[config.mk]
export PLATFORM = asap7
export DESIGN_NAME = ce_switch_debouncer
export DESIGN_NICKNAME = d
export VERILOG_FILES = /design/src/rtl/ce_switch_debouncer.sv
export SDC_FILE = /design/constraint.sdc
export NUM_CORES = 1
export LEC_CHECK = 0
export BUFFER_PORTS_ARGS = -buffer_cell BUFx2_ASAP7_75t_R
export CAP_MARGIN = 20
export CORE_MARGIN = 1.5
export CORE_UTILIZATION = 40
export CORNER = TC
export CTS_BUF_LIST = BUFx16f_ASAP7_75t_R
export DETAILED_ROUTE_END_ITERATION = 10
export PLACE_DENSITY = 0.56
export SLEW_MARGIN = 20
export SYNTH_ARGS = -nofsm -noshare
export SYNTH_HDL_FRONTEND = slang
export SYNTH_SLANG_ARGS = --single-unit
[constraint.sdc]
# times in ps, capacitances in fF
create_clock -name i_clk_mhz -period 410 [get_ports i_clk_mhz]
set_input_delay 82 -clock i_clk_mhz [delete_from_list [all_inputs] [get_ports i_clk_mhz]]
set_output_delay 82 -clock i_clk_mhz [all_outputs]
set_load 0.5 [all_outputs]
[src/rtl/ce_switch_debouncer.sv]
// Per-bit switch debouncer: two-flop synchronizer plus a small FSM per bit
// that accepts a new level after a run of stable clock-enable ticks.
module ce_switch_debouncer #(
    parameter int par_width        = 4,
    parameter int par_stable_ticks = 20
) (
    input  logic                 i_clk_mhz,
    input  logic                 i_rst_mhz,
    input  logic                 i_ce_div,
    input  logic [par_width-1:0] i_sw,
    output logic [par_width-1:0] o_sw_deb,
    output logic [par_width-1:0] o_sw_rise,
    output logic [par_width-1:0] o_sw_fall
);

    localparam int c_cnt_w = $clog2(par_stable_ticks + 1);
    localparam logic [c_cnt_w-1:0] c_cnt_max = c_cnt_w'(par_stable_ticks - 1);

    typedef enum logic [1:0] {
        ST_LOW,
        ST_RISE_WAIT,
        ST_HIGH,
        ST_FALL_WAIT
    } state_t;

    logic [par_width-1:0] sync1_q;
    logic [par_width-1:0] s_sw_sync;

    state_t             st_q  [par_width];
    state_t             st_d  [par_width];
    logic [c_cnt_w-1:0] cnt_q [par_width];
    logic [c_cnt_w-1:0] cnt_d [par_width];

    logic [par_width-1:0] deb_q, deb_d;
    logic [par_width-1:0] rise_q, rise_d;
    logic [par_width-1:0] fall_q, fall_d;

    always_ff @(posedge i_clk_mhz or posedge i_rst_mhz) begin
        if (i_rst_mhz) begin
            sync1_q   <= '0;
            s_sw_sync <= '0;
            deb_q     <= '0;
            rise_q    <= '0;
            fall_q    <= '0;
            for (int i = 0; i < par_width; i++) begin
                st_q[i]  <= ST_LOW;
                cnt_q[i] <= '0;
            end
        end else begin
            sync1_q   <= i_sw;
            s_sw_sync <= sync1_q;
            deb_q     <= deb_d;
            rise_q    <= rise_d;
            fall_q    <= fall_d;
            for (int i = 0; i < par_width; i++) begin
                st_q[i]  <= st_d[i];
                cnt_q[i] <= cnt_d[i];
            end
        end
    end

    // A bounce back to the old level wins over a coincident tick.
    always_comb begin
        st_d   = st_q;
        cnt_d  = cnt_q;
        deb_d  = deb_q;
        rise_d = '0;
        fall_d = '0;
        for (int i = 0; i < par_width; i++) begin
            unique case (st_q[i])
                ST_LOW: begin
                    if (s_sw_sync[i]) begin
                        st_d[i]  = ST_RISE_WAIT;
                        cnt_d[i] = '0;
                    end
                end
                ST_RISE_WAIT: begin
                    if (!s_sw_sync[i]) begin
                        st_d[i]  = ST_LOW;
                        cnt_d[i] = '0;
                    end else if (i_ce_div) begin
                        if (cnt_q[i] == c_cnt_max) begin
                            st_d[i]   = ST_HIGH;
                            cnt_d[i]  = '0;
                            deb_d[i]  = 1'b1;
                            rise_d[i] = 1'b1;
                        end else begin
                            cnt_d[i] = cnt_q[i] + c_cnt_w'(1);
                        end
                    end
                end
                ST_HIGH: begin
                    if (!s_sw_sync[i]) begin
                        st_d[i]  = ST_FALL_WAIT;
                        cnt_d[i] = '0;
                    end
                end
                ST_FALL_WAIT: begin
                    if (s_sw_sync[i]) begin
                        st_d[i]  = ST_HIGH;
                        cnt_d[i] = '0;
                    end else if (i_ce_div) begin
                        if (cnt_q[i] == c_cnt_max) begin
                            st_d[i]   = ST_LOW;
                            cnt_d[i]  = '0;
                            deb_d[i]  = 1'b0;
                            fall_d[i] = 1'b1;
                        end else begin
                            cnt_d[i] = cnt_q[i] + c_cnt_w'(1);
                        end
                    end
                end
                default: begin
                    st_d[i]  = ST_LOW;
                    cnt_d[i] = '0;
                end
            endcase
        end
    end

    assign o_sw_deb  = deb_q;
    assign o_sw_rise = rise_q;
    assign o_sw_fall = fall_q;

endmodule

==> out/metrics.cfg, run 1 <==
[outcome]
status=finished, final reports clean

[cts]
clock-sinks=48
cts_hold_buf=0
cts_setup_buffers=0
post_cts_resized=0
h-tree-depth=2
clk_latency_ps=41
clock_path_buffers=2
cts_buffers=5
cts_tree=built
clk_pin_slew_worst_paths_ps=12
cts_root_buffer=BUFx16f

[logic_synthesis]
synthFlopType=DFFASRHQNx1
synth-simple-area-share=0.229
synth_top_area_frac=0.514
avgSynthCellArea_um2=0.141
ys_ff_latch=48
syn_inst=252
synth_seq_area_share=0.514
synth_comb_area_leader=simple AND/OR/NAND/NOR gates
synth_top_area_cell=DFFASRHQNx1
synth_xor_area_frac=0.0226
ys_async_sr_fraction=1.00
synth_most_common_cell=INVx1
syn_area_um2=35.4
synth_commonest_cells=INVx1, DFFASRHQNx1, AO21x1
ys_top_cells_by_area=DFFASRHQNx1, AO21x1, INVx1, OR3x1, AND3x1
yosysWarnings=1
synth_fa_ha_area_frac=0
synth_compound_area_frac=0.160
synth_cell_types=26

[critical_path]
crit_path_max_incr_delay_ps=51
path_delay_family=simple AND/OR/NAND/NOR gates
cp.arrival_ps=293
cp-end-kind=flip-flop
cp.buffers_inverters=2
path_max_fanout=17
r2r_end=cnt_q[14]
path_cells=BUFx2 > INVx4 > OR4x1 > OR4x1 > OA211x2
r2r_cells=4
critPathRequiredTime_ps=443
regToRegSetupSlack_ps=179
startpoint_type=input port
critPathKind=input port to flip-flop
reg2reg_from=s_sw_sync[1]
crit_top_cell=OR4x1
slowest_stage=OR4x1

[pwr]
power_density_nw_per_um2=6320
p_comb_frac=0.106
switching_power_uw=76.4
switching_share=0.286
intPower_uw=190
p_seq_frac=0.371
pwr-share-clk=0.523
finalPower_uw=267
p_leak_nw=28.4
peakVddDrop_v=0.00242

[placed_design]
dp.final_hpwl_um=382
postPlaceCellArea_um2=40.4
gp_congestion=0.521
port_buffers=18
place_inst=381

[routing]
drt_first_pass_iters=2
remaining_drc_errors=0
drtIter0Drc=93
finalWirelength_um=548
vias=2402
viasPerCell=6.17
wl_per_cell_um=1.41
antenna_left=0

[sta]
fin_crit_ps=260
fmax_mhz=3850
tightest_slew_ps=208
clock_skew_ps=2.24
rsz0062_at_grt=no
hold_violations=0
timing.final.crit_share=0.634
tns_ps=0
maxSlewHeadroom=0.351
slew_violations=0
setup_violations=0

[floorplanning]
core_area_um2=86.3
io_pins=19
core.rowCount=34
die_area_um2=154
initial_core_util=0.411
die-width_um=12.4
die_height_um=12.4

[worst_hold_path]
hold_end=sync1_q[3]
hold_class=input port to flip-flop
hp-start=i_sw[3]
holdPathStages=1

[global_routing]
grt_max_degree=49
grt_pass1_wl_um=918
grt_pass1_vias=2059
grt-ovfl-total=0
grt_use_total=0.0451

[layout]
final_design_area_no_fill_um2=42.2
layout-area-overhead-vs-synth_pct=19.1
finalNetCount=327
stdcell_count=389
drive_gt1_frac=0.159
antenna_cells=0
utilization=0.489

[flow_run]
maxCapViolCount=0

-- routing by layer --
| metal | track usage | wire [um] | part of all wire |
|---|---|---|---|
| M2 | 0.105 | 229 | 0.42 |
| M3 | 0.0874 | 270 | 0.49 |
| M4 | 0.0128 | 32 | 0.058 |
| M5 | 0.0156 | 16 | 0.029 |
| M6 | 0 | 0 | 0 |
| M7 | 0 | 0 | 0 |
-- worst reg2reg max path, delay by kind of cell (launching register included) --
kind                      cells  stage delay, ps
DFF                           1              70
AOI/OAI and AO/OA             1              49
and+or+nand+nor               2              59
xor gates and xnor gates      1              48
-- sequential cells by signal, summed over array words and instances, names as in the netlist --
signal     count
cnt_q         20
o_sw_deb       4
o_sw_fall      4
o_sw_rise      4
s_sw_sync      4
st_q           8
sync1_q        4
-- stage by stage --
stage / hold slack, ps / setup WS, ps
after floorplan: 46.6 / 170
after global placement: 46.7 / 116
after detailed placement: 47.2 / 112
after CTS: 42.3 / 154
after global routing: 40.5 / 146
final: 42.7 / 150
-- worst max path at each step --
| stage | startpoint | endpoint | slack, ps | depth (start not counted) |
|---|---|---|---|---|
| after floorplan | i_ce_div | o_sw_deb[3] | 170 | 5 |
| after global routing | i_ce_div | o_sw_deb[3] | 146 | 5 |
| after detailed placement | i_ce_div | o_sw_deb[0] | 112 | 5 |
| after CTS | i_ce_div | o_sw_deb[3] | 154 | 5 |
| final | i_ce_div | o_sw_deb[0] | 150 | 5 |
| after global placement | i_ce_div | o_sw_deb[0] | 116 | 5 |
-- layout by cell type, fill, tap and decap left out --
| cell type | netlist | layout |
|---|---|---|
| OR3x1 | 19 | 19 |
| INVx2 | 0 | 3 |
| AND4x1 | 14 | 14 |
| AO32x1 | 1 | 1 |
| AO22x1 | 2 | 2 |
| AOI211x1 | 2 | 2 |
| DFFASRHQNx1 | 48 | 48 |
| INVx1 | 49 | 48 |
| NOR2x1 | 10 | 10 |
| XNOR2x2 | 4 | 4 |
| OA22x2 | 1 | 1 |
| AND3x1 | 17 | 17 |
| AND5x1 | 1 | 1 |
| INVx4 | 1 | 1 |
| BUFx2 | 2 | 18 |
| AO21x1 | 32 | 32 |
| OR5x1 | 3 | 3 |
| AND2x2 | 6 | 6 |
| AOI21x1 | 7 | 7 |
| INVx3 | 0 | 1 |
| TIEHIx1 | 1 | 48 |
| OR4x1 | 7 | 7 |
| XOR2x2 | 1 | 1 |
| OA211x2 | 3 | 3 |
| OA21x2 | 8 | 8 |
| BUFx16f | 0 | 5 |
| NAND2x1 | 11 | 11 |
-- cell families after synthesis --
family,count (synthesis)
buffers and inverters,54
other,1
flip-flops,48
XOR/XNOR,5
AO/OA/AOI/OAI,56
AND/OR/NAND/NOR,88
-- power by group through the flow --
stage | clock (mW) | combinational (mW) | sequential, mW
floorplan | 0 | 0.0254 | 0.0999
global route | 0.147 | 0.0300 | 0.0994
global placement | 0 | 0.0280 | 0.101
CTS | 0.143 | 0.0281 | 0.0990
detailed placement | 0 | 0.0280 | 0.101
finish | 0.140 | 0.0281 | 0.0990
-- cell type report --
type	instances	area, um^2
Multi-Input combinational cell	149	14.6
Tap cell	68	1.98
Clock buffer	5	1.60
Inverter	50	2.25
Sequential cell	48	18.2
Timing Repair Buffer	18	1.31
Fill cell	455	44.0
Clock inverter	3	0.190
Tie cell	48	2.10
(Power assumes the default switching activity.)
==> inputs of run 2 (changes only) <==
- ABC_AREA: not set -> 1
- clock period: 410 -> 255 ps (I/O delays scaled with it)
==> run 2 against run 1 <==
Cell count down 1.0%; sequential power up 59%; clock skew grew 0.063 ps; critical endpoint is now o_sw_deb[2]; largest cell class unchanged; register-to-register slack got worse by 150 ps; combinational power increased by 43%.
==> out/metrics.cfg, run 2 <==
[layout]
finalNetCount=323  ; was 327
seq_area_um2=18.2  ; unchanged
regMostFlops=cnt_q  ; unchanged
largest_register_ffs=20  ; unchanged
layout-area-overhead-vs-synth_pct=20.7  ; was 19.1%
drive_gt1_frac=0.243  ; was 0.159
stdcell_count=385  ; was 389
utilization=0.502  ; was 0.489
multi_input_area_um2=15.6  ; was 14.6 um^2
fill_cells=489  ; was 455
final_cell_mix=INVx1, DFFASRHQNx1, TIEHIx1  ; unchanged
final_design_area_no_fill_um2=43.8  ; was 42.2 um^2
antenna_cells=0  ; unchanged
top_regs=cnt_q: 20 flops, st_q: 8 flops  ; unchanged

[outcome]
status=finished, final reports clean  ; unchanged

[pwr]
p_seq_frac=0.376  ; was 0.371
switching_share=0.274  ; was 0.286
switching_power_uw=114  ; was 76.4 uW
peakVddDrop_v=0.00431  ; was 0.00242 V
pwr-share-clk=0.527  ; was 0.523
p_leak_nw=30.1  ; was 28.4 nW
power_density_nw_per_um2=9530  ; was 6320 nW/um^2
intPower_uw=303  ; was 190 uW
p_comb_frac=0.096  ; was 0.106

[sta]
fmax_mhz=4500
timing.final.crit_share=0.872
hold_ws_ps=12.1  ; was 42.7 ps
setup_violations=0  ; unchanged
slew_violations=0  ; unchanged
tns_ps=0  ; unchanged
fin_crit_ps=222
maxSlewHeadroom=0.726  ; was 0.351
tightest_slew_ps=87.5  ; was 208 ps
hold_violations=0  ; unchanged
clock_skew_ps=2.30  ; was 2.24 ps
rsz0062_at_grt=no  ; unchanged

[floorplanning]
core.rowCount=34  ; unchanged
initial_core_util=0.416  ; was 0.411
die_height_um=12.5  ; was 12.4 um
die-width_um=12.5  ; was 12.4 um
core_area_um2=87.2  ; was 86.3 um^2
die_area_um2=157  ; was 154 um^2
io_pins=19  ; unchanged

[logic_synthesis]
avgSynthCellArea_um2=0.151  ; was 0.141 um^2
ys_ff_latch=48  ; unchanged
synth_compound_area_frac=0.127  ; was 0.160
synth_cell_types=31  ; was 26
syn_inst=240  ; was 252
synth_seq_area_share=0.502  ; was 0.514
synth_top_area_cell=DFFASRHQNx1  ; unchanged
synth_comb_area_leader=simple AND/OR/NAND/NOR gates  ; unchanged
synth_top_area_frac=0.502  ; was 0.514
synth_commonest_cells=DFFASRHQNx1, INVx1, NAND2x1  ; was INVx1, DFFASRHQNx1, AO21x1
ys_async_sr_fraction=1.00  ; unchanged
synth_xor_area_frac=0.0442  ; was 0.0226
syn_area_um2=36.3  ; was 35.4 um^2
synth_fa_ha_area_frac=0  ; unchanged
synthFlopType=DFFASRHQNx1  ; unchanged
yosysWarnings=1  ; unchanged
ys_top_cells_by_area=DFFASRHQNx1, NAND2x1, INVx1, NOR2x1, XOR2x2  ; was DFFASRHQNx1, AO21x1, INVx1, OR3x1, AND3x1
synth_most_common_cell=DFFASRHQNx1  ; was INVx1
synth-simple-area-share=0.259  ; was 0.229

[cts]
clk_pin_slew_worst_paths_ps=12  ; about the same
clock-sinks=48  ; unchanged
post_cts_resized=0  ; unchanged
cts_setup_buffers=0  ; unchanged
cts_tree=built  ; unchanged
clock_path_buffers=2  ; unchanged
cts_hold_buf=0  ; unchanged
cts_buffers=5  ; unchanged
clk_latency_ps=41  ; about the same
h-tree-depth=2  ; unchanged
cts_root_buffer=BUFx16f  ; unchanged

[placed_design]
port_buffers=18  ; unchanged
postPlaceCellArea_um2=42.0  ; was 40.4 um^2
place_inst=377  ; was 381
dp.final_hpwl_um=371  ; was 382 um
gp_congestion=0.517  ; was 0.521

[critical_path]
startpoint_type=flip-flop  ; was input port
critPathKind=flip-flop to flip-flop  ; was input port to flip-flop
cp.buffers_inverters=1  ; was 2
crit_path_max_incr_delay_ps=68  ; was 51 ps
slowest_stage=DFFASRHQNx1  ; was OR4x1
critPathRequiredTime_ps=278  ; was 443 ps
cp.arrival_ps=245  ; was 293 ps
path_cells=INVx1 > NAND2x1 > AND2x2 > NOR2x1 > AO21x1 > OAI21x1  ; was BUFx2 > INVx4 > OR4x1 > OR4x1 > OA211x2
cp-end-kind=flip-flop  ; unchanged
path_delay_family=simple AND/OR/NAND/NOR gates  ; unchanged
path_max_fanout=4  ; was 17

[routing]
antenna_left=0  ; unchanged
drt_first_pass_iters=2  ; unchanged
finalWirelength_um=476  ; was 548 um
drtIter0Drc=53  ; was 93
remaining_drc_errors=0  ; unchanged
viasPerCell=5.31  ; was 6.17
vias=2044  ; was 2402
wl_per_cell_um=1.24  ; was 1.41 um

[worst_hold_path]
hold_class=input port to flip-flop  ; unchanged

[flow_run]
maxCapViolCount=0  ; unchanged

[global_routing]
grt_max_degree=30  ; was 49
grt-ovfl-total=0  ; unchanged
grt_pass1_vias=1970  ; was 2059
grt_use_total=0.0416  ; was 0.0451
grt_pass1_wl_um=853  ; was 918 um

==> run 2: per-stage QoR <==
step           setup WS, ps  power (mW)
5_1_grt                21.0       0.432
2_1_floorplan          37.7       0.194
6_report               32.5       0.417
4_1_cts                31.9       0.421
3_3_place_gp           18.5       0.200
3_5_place_dp           15.6       0.200
==> run 2: routing by layer <==
| layer | part of all wire | track usage | vias up | wire, um |
|---|---|---|---|---|
| M1 | - | - | 841 | - |
| M2 | 0.42 | 0.0930 | 1144 | 202 |
| M3 | 0.50 | 0.0832 | 41 | 236 |
| M4 | 0.048 | 0.0143 | 18 | 23 |
| M5 | 0.029 | 0.0128 | 0 | 14 |
| M6 | 0 | 0 | 0 | 0 |
| M7 | 0 | 0 | - | 0 |
==> run 2: area by class of cell <==
class | count | share of cell area
clock inverters | 3 | 0.00333
well taps | 68 | 0.0453
repair buffers | 23 | 0.0413
tie cells | 48 | 0.0480
inverters | 50 | 0.0529
flip-flops and latches | 48 | 0.416
multi-input cells | 140 | 0.357
clock buffers | 5 | 0.0366
==> run 2: path summary, 6_finish.rpt <==
check	startpoint	slack, ps	cells past startpoint	endpoint
setup / recovery	s_sw_sync[2]	33	6	o_sw_deb[2]
hold / removal	i_sw[1]	12	1	sync1_q[1]
setup reg to reg	s_sw_sync[2]	33	6	o_sw_deb[2]
hold reg to reg	sync1_q[0]	45	1	s_sw_sync[0]
max in group asynchronous	i_rst_mhz	154	3	o_sw_fall[3]
min in group asynchronous	i_rst_mhz	29	2	sync1_q[3]
==> run 2: cells by family after synthesis <==
group / Yosys count
AO/OA/AOI/OAI: 41
XOR/XNOR: 10
buffers and inverters: 51
flip-flops: 48
other: 1
AND/OR/NAND/NOR: 89
==> run 2: power by group through the flow <==
| stage | clock network (mW) | registers, mW | logic [mW] |
|---|---|---|---|
| 2_1_floorplan | 0 | 0.160 | 0.0336 |
| 3_3_place_gp | 0 | 0.160 | 0.0403 |
| 3_5_place_dp | 0 | 0.160 | 0.0404 |
| 4_1_cts | 0.224 | 0.157 | 0.0405 |
| 5_1_grt | 0.232 | 0.157 | 0.0431 |
| 6_report | 0.220 | 0.157 | 0.0402 |
==> inputs of run 3 (changes only) <==
- PLACE_DENSITY: 0.56 -> 0.58
- clock period: 255 -> 180 ps (I/O delays scaled with it)
==> run 3 against run 2 <==
The flow now finishes with violations (setup timing); maximum frequency grew 9.4%; largest power group unchanged; largest cell class unchanged; die area is the same; critical path depth shrank 2; first-iteration DRC count shrank 28%; critical path type unchanged; critical endpoint is now cnt_q[0]; cell count grew 17%; non-clock buffer count grew 67; highest routed layer unchanged; final area grew 16%; sequential power grew 41%.
==> out/metrics.cfg, run 3 (synthesized netlist as in run 2, its figures left out) <==
[placed_design]
port_buffers=18  ; unchanged
dp.final_hpwl_um=424  ; was 371 um
place_inst=423  ; was 377
gp_congestion=0.531  ; was 0.517

[sta]
maxSlewHeadroom=0.809  ; was 0.726
timing.final.crit_share=1.13  ; was 0.872
clock_skew_ps=2.73  ; was 2.30 ps
tightest_slew_ps=61.2  ; was 87.5 ps
fmax_mhz=4920  ; was 4500 MHz
hold_violations=0  ; unchanged
setup_ws_ps=-23.4  ; was 32.5 ps
slew_violations=0  ; unchanged
fin_crit_ps=203  ; was 222 ps
rsz0062_at_grt=yes  ; was no
tns_ps=-484  ; was 0 ps
setup_violations=38  ; was 0

[floorplanning]
core.rowCount=34  ; unchanged
initial_core_util=0.416  ; unchanged
die-width_um=12.5  ; unchanged
core_area_um2=87.2  ; unchanged
die_height_um=12.5  ; unchanged
die_area_um2=157  ; unchanged
io_pins=19  ; unchanged

[critical_path]
critPathRequiredTime_ps=202  ; was 278 ps
r2r_end=cnt_q[0]  ; was o_sw_deb[2]
reg2reg_from=st_q[1]  ; was s_sw_sync[2]
path_max_fanout=5  ; was 4
startpoint_type=flip-flop  ; unchanged
regToRegSetupSlack_ps=-23  ; was 33 ps
cp-end-kind=flip-flop  ; unchanged
cp.arrival_ps=226  ; was 245 ps
critPathKind=flip-flop to flip-flop  ; unchanged
r2r_cells=4  ; was 6

[flow_run]
maxCapViolCount=0  ; unchanged

[layout]
layout-area-overhead-vs-synth_pct=39.9  ; was 20.7%
layout_commonest_cell=BUFx3
antenna_cells=0  ; unchanged
stdcell_count=452  ; was 385
utilization=0.582  ; was 0.502
final_cell_mix=BUFx3, DFFASRHQNx1, TIEHIx1  ; was INVx1, DFFASRHQNx1, TIEHIx1
drive_gt1_frac=0.427  ; was 0.243
seq_area_um2=18.2  ; unchanged
fill_cells=485  ; was 489
top_regs=cnt_q: 20 flops, st_q: 8 flops  ; unchanged
multi_input_area_um2=16.5  ; was 15.6 um^2
finalNetCount=390  ; was 323
regMostFlops=cnt_q  ; unchanged
largest_register_ffs=20  ; unchanged

[routing]
top_layer_used=M5  ; unchanged
m3WireLength_um=286  ; was 236 um
vias=2335  ; was 2044
wl_per_cell_um=1.25  ; was 1.24 um
dr_wl_m4_um=29  ; was 23 um
finalWirelength_um=563  ; was 476 um
drt-m2-wl_um=231  ; was 202 um
antenna_left=0  ; unchanged
remaining_drc_errors=0  ; unchanged
drtIter0Drc=38  ; was 53
viasPerCell=5.17  ; was 5.31
drt_first_pass_iters=2  ; unchanged

[worst_hold_path]
hold_class=input port to async pin  ; was input port to flip-flop

[pwr]
power_density_nw_per_um2=12200  ; was 9530 nW/um^2
p_leak_nw=42.6  ; was 30.1 nW
finalPower_uw=620  ; was 417 uW
peakVddDrop_v=0.00507  ; was 0.00431 V

[cts]
clk_pin_slew_worst_paths_ps=12  ; about the same
clock-sinks=48  ; unchanged
clock_path_buffers=2  ; unchanged
h-tree-depth=2  ; unchanged
cts_root_buffer=BUFx16f  ; unchanged
cts_buffers=5  ; unchanged
cts_tree=built  ; unchanged
clk_latency_ps=41  ; about the same

[global_routing]
grt_max_degree=25  ; was 30
grt_pass1_wl_um=965  ; was 853 um
grt-ovfl-total=0  ; unchanged
grt_use_total=0.0474  ; was 0.0416
grt_pass1_vias=2271  ; was 1970

[outcome]
status=finished with violations  ; was finished, final reports clean
violations=setup timing

run 3: cell type report:
cell class / instances / share of cell area
Clock buffer: 5 / 0.0316
Clock inverter: 3 / 0.00345
Inverter: 50 / 0.0477
Multi-Input combinational cell: 140 / 0.326
Sequential cell: 48 / 0.359
Tap cell: 68 / 0.0391
Tie cell: 48 / 0.0414
Timing Repair Buffer: 90 / 0.152
run 3: worst max path at each step:
stage	startpoint	end	cells past startpoint
2_1_floorplan	cnt_q[5]	st_q[3]	6
3_3_place_gp	i_ce_div	cnt_q[19]	8
3_5_place_dp	i_ce_div	cnt_q[19]	8
4_1_cts	cnt_q[15]	cnt_q[19]	6
5_1_grt	s_sw_sync[3]	cnt_q[1]	5
6_report	st_q[1]	cnt_q[0]	4
run 3: report_power, final:
group	internal [mW]	leakage (nW)	total [mW]	switching, mW
Sequential	0.216	7.69	0.222	0.00579
Combinational	0.0332	32.2	0.0796	0.0464
Clock	0.197	2.71	0.318	0.122
Total	0.446	42.6	0.620	0.174
run 3: routing by layer:
metal,track usage,vias to the layer above
M2,0.101,1282
M6,0,0
M7,0,-
M1,-,974
M4,0.0143,16
M3,0.100,63
M5,0.0147,0
run 3: critical path, cell delays in order (launching register included):
cell and delay [ps]:
DFFASRHQNx1 63, XOR2x2 41, NOR2x1 28, AO21x1 28
OA21x2 24
run 3: repair_timing:
item	in CTS	in global routing
hold endpoints to repair	4	0
hold buffers	4	0
pin swaps	20	20
setup endpoints to repair	36	38
setup buffers	10	7
resized for setup	6	8
run 3: through the flow:
stage,worst slack [ps],cell area (um^2),hold slack (ps)
final,-23.4,50.7,5.48
after global routing,-28.1,50.7,5.82
after CTS,-23.5,49.6,4.79
after detailed placement,-35.2,46.5,41.5
after global placement,-26.9,46.5,41.5
after floorplan,-33.0,38.7,25.6
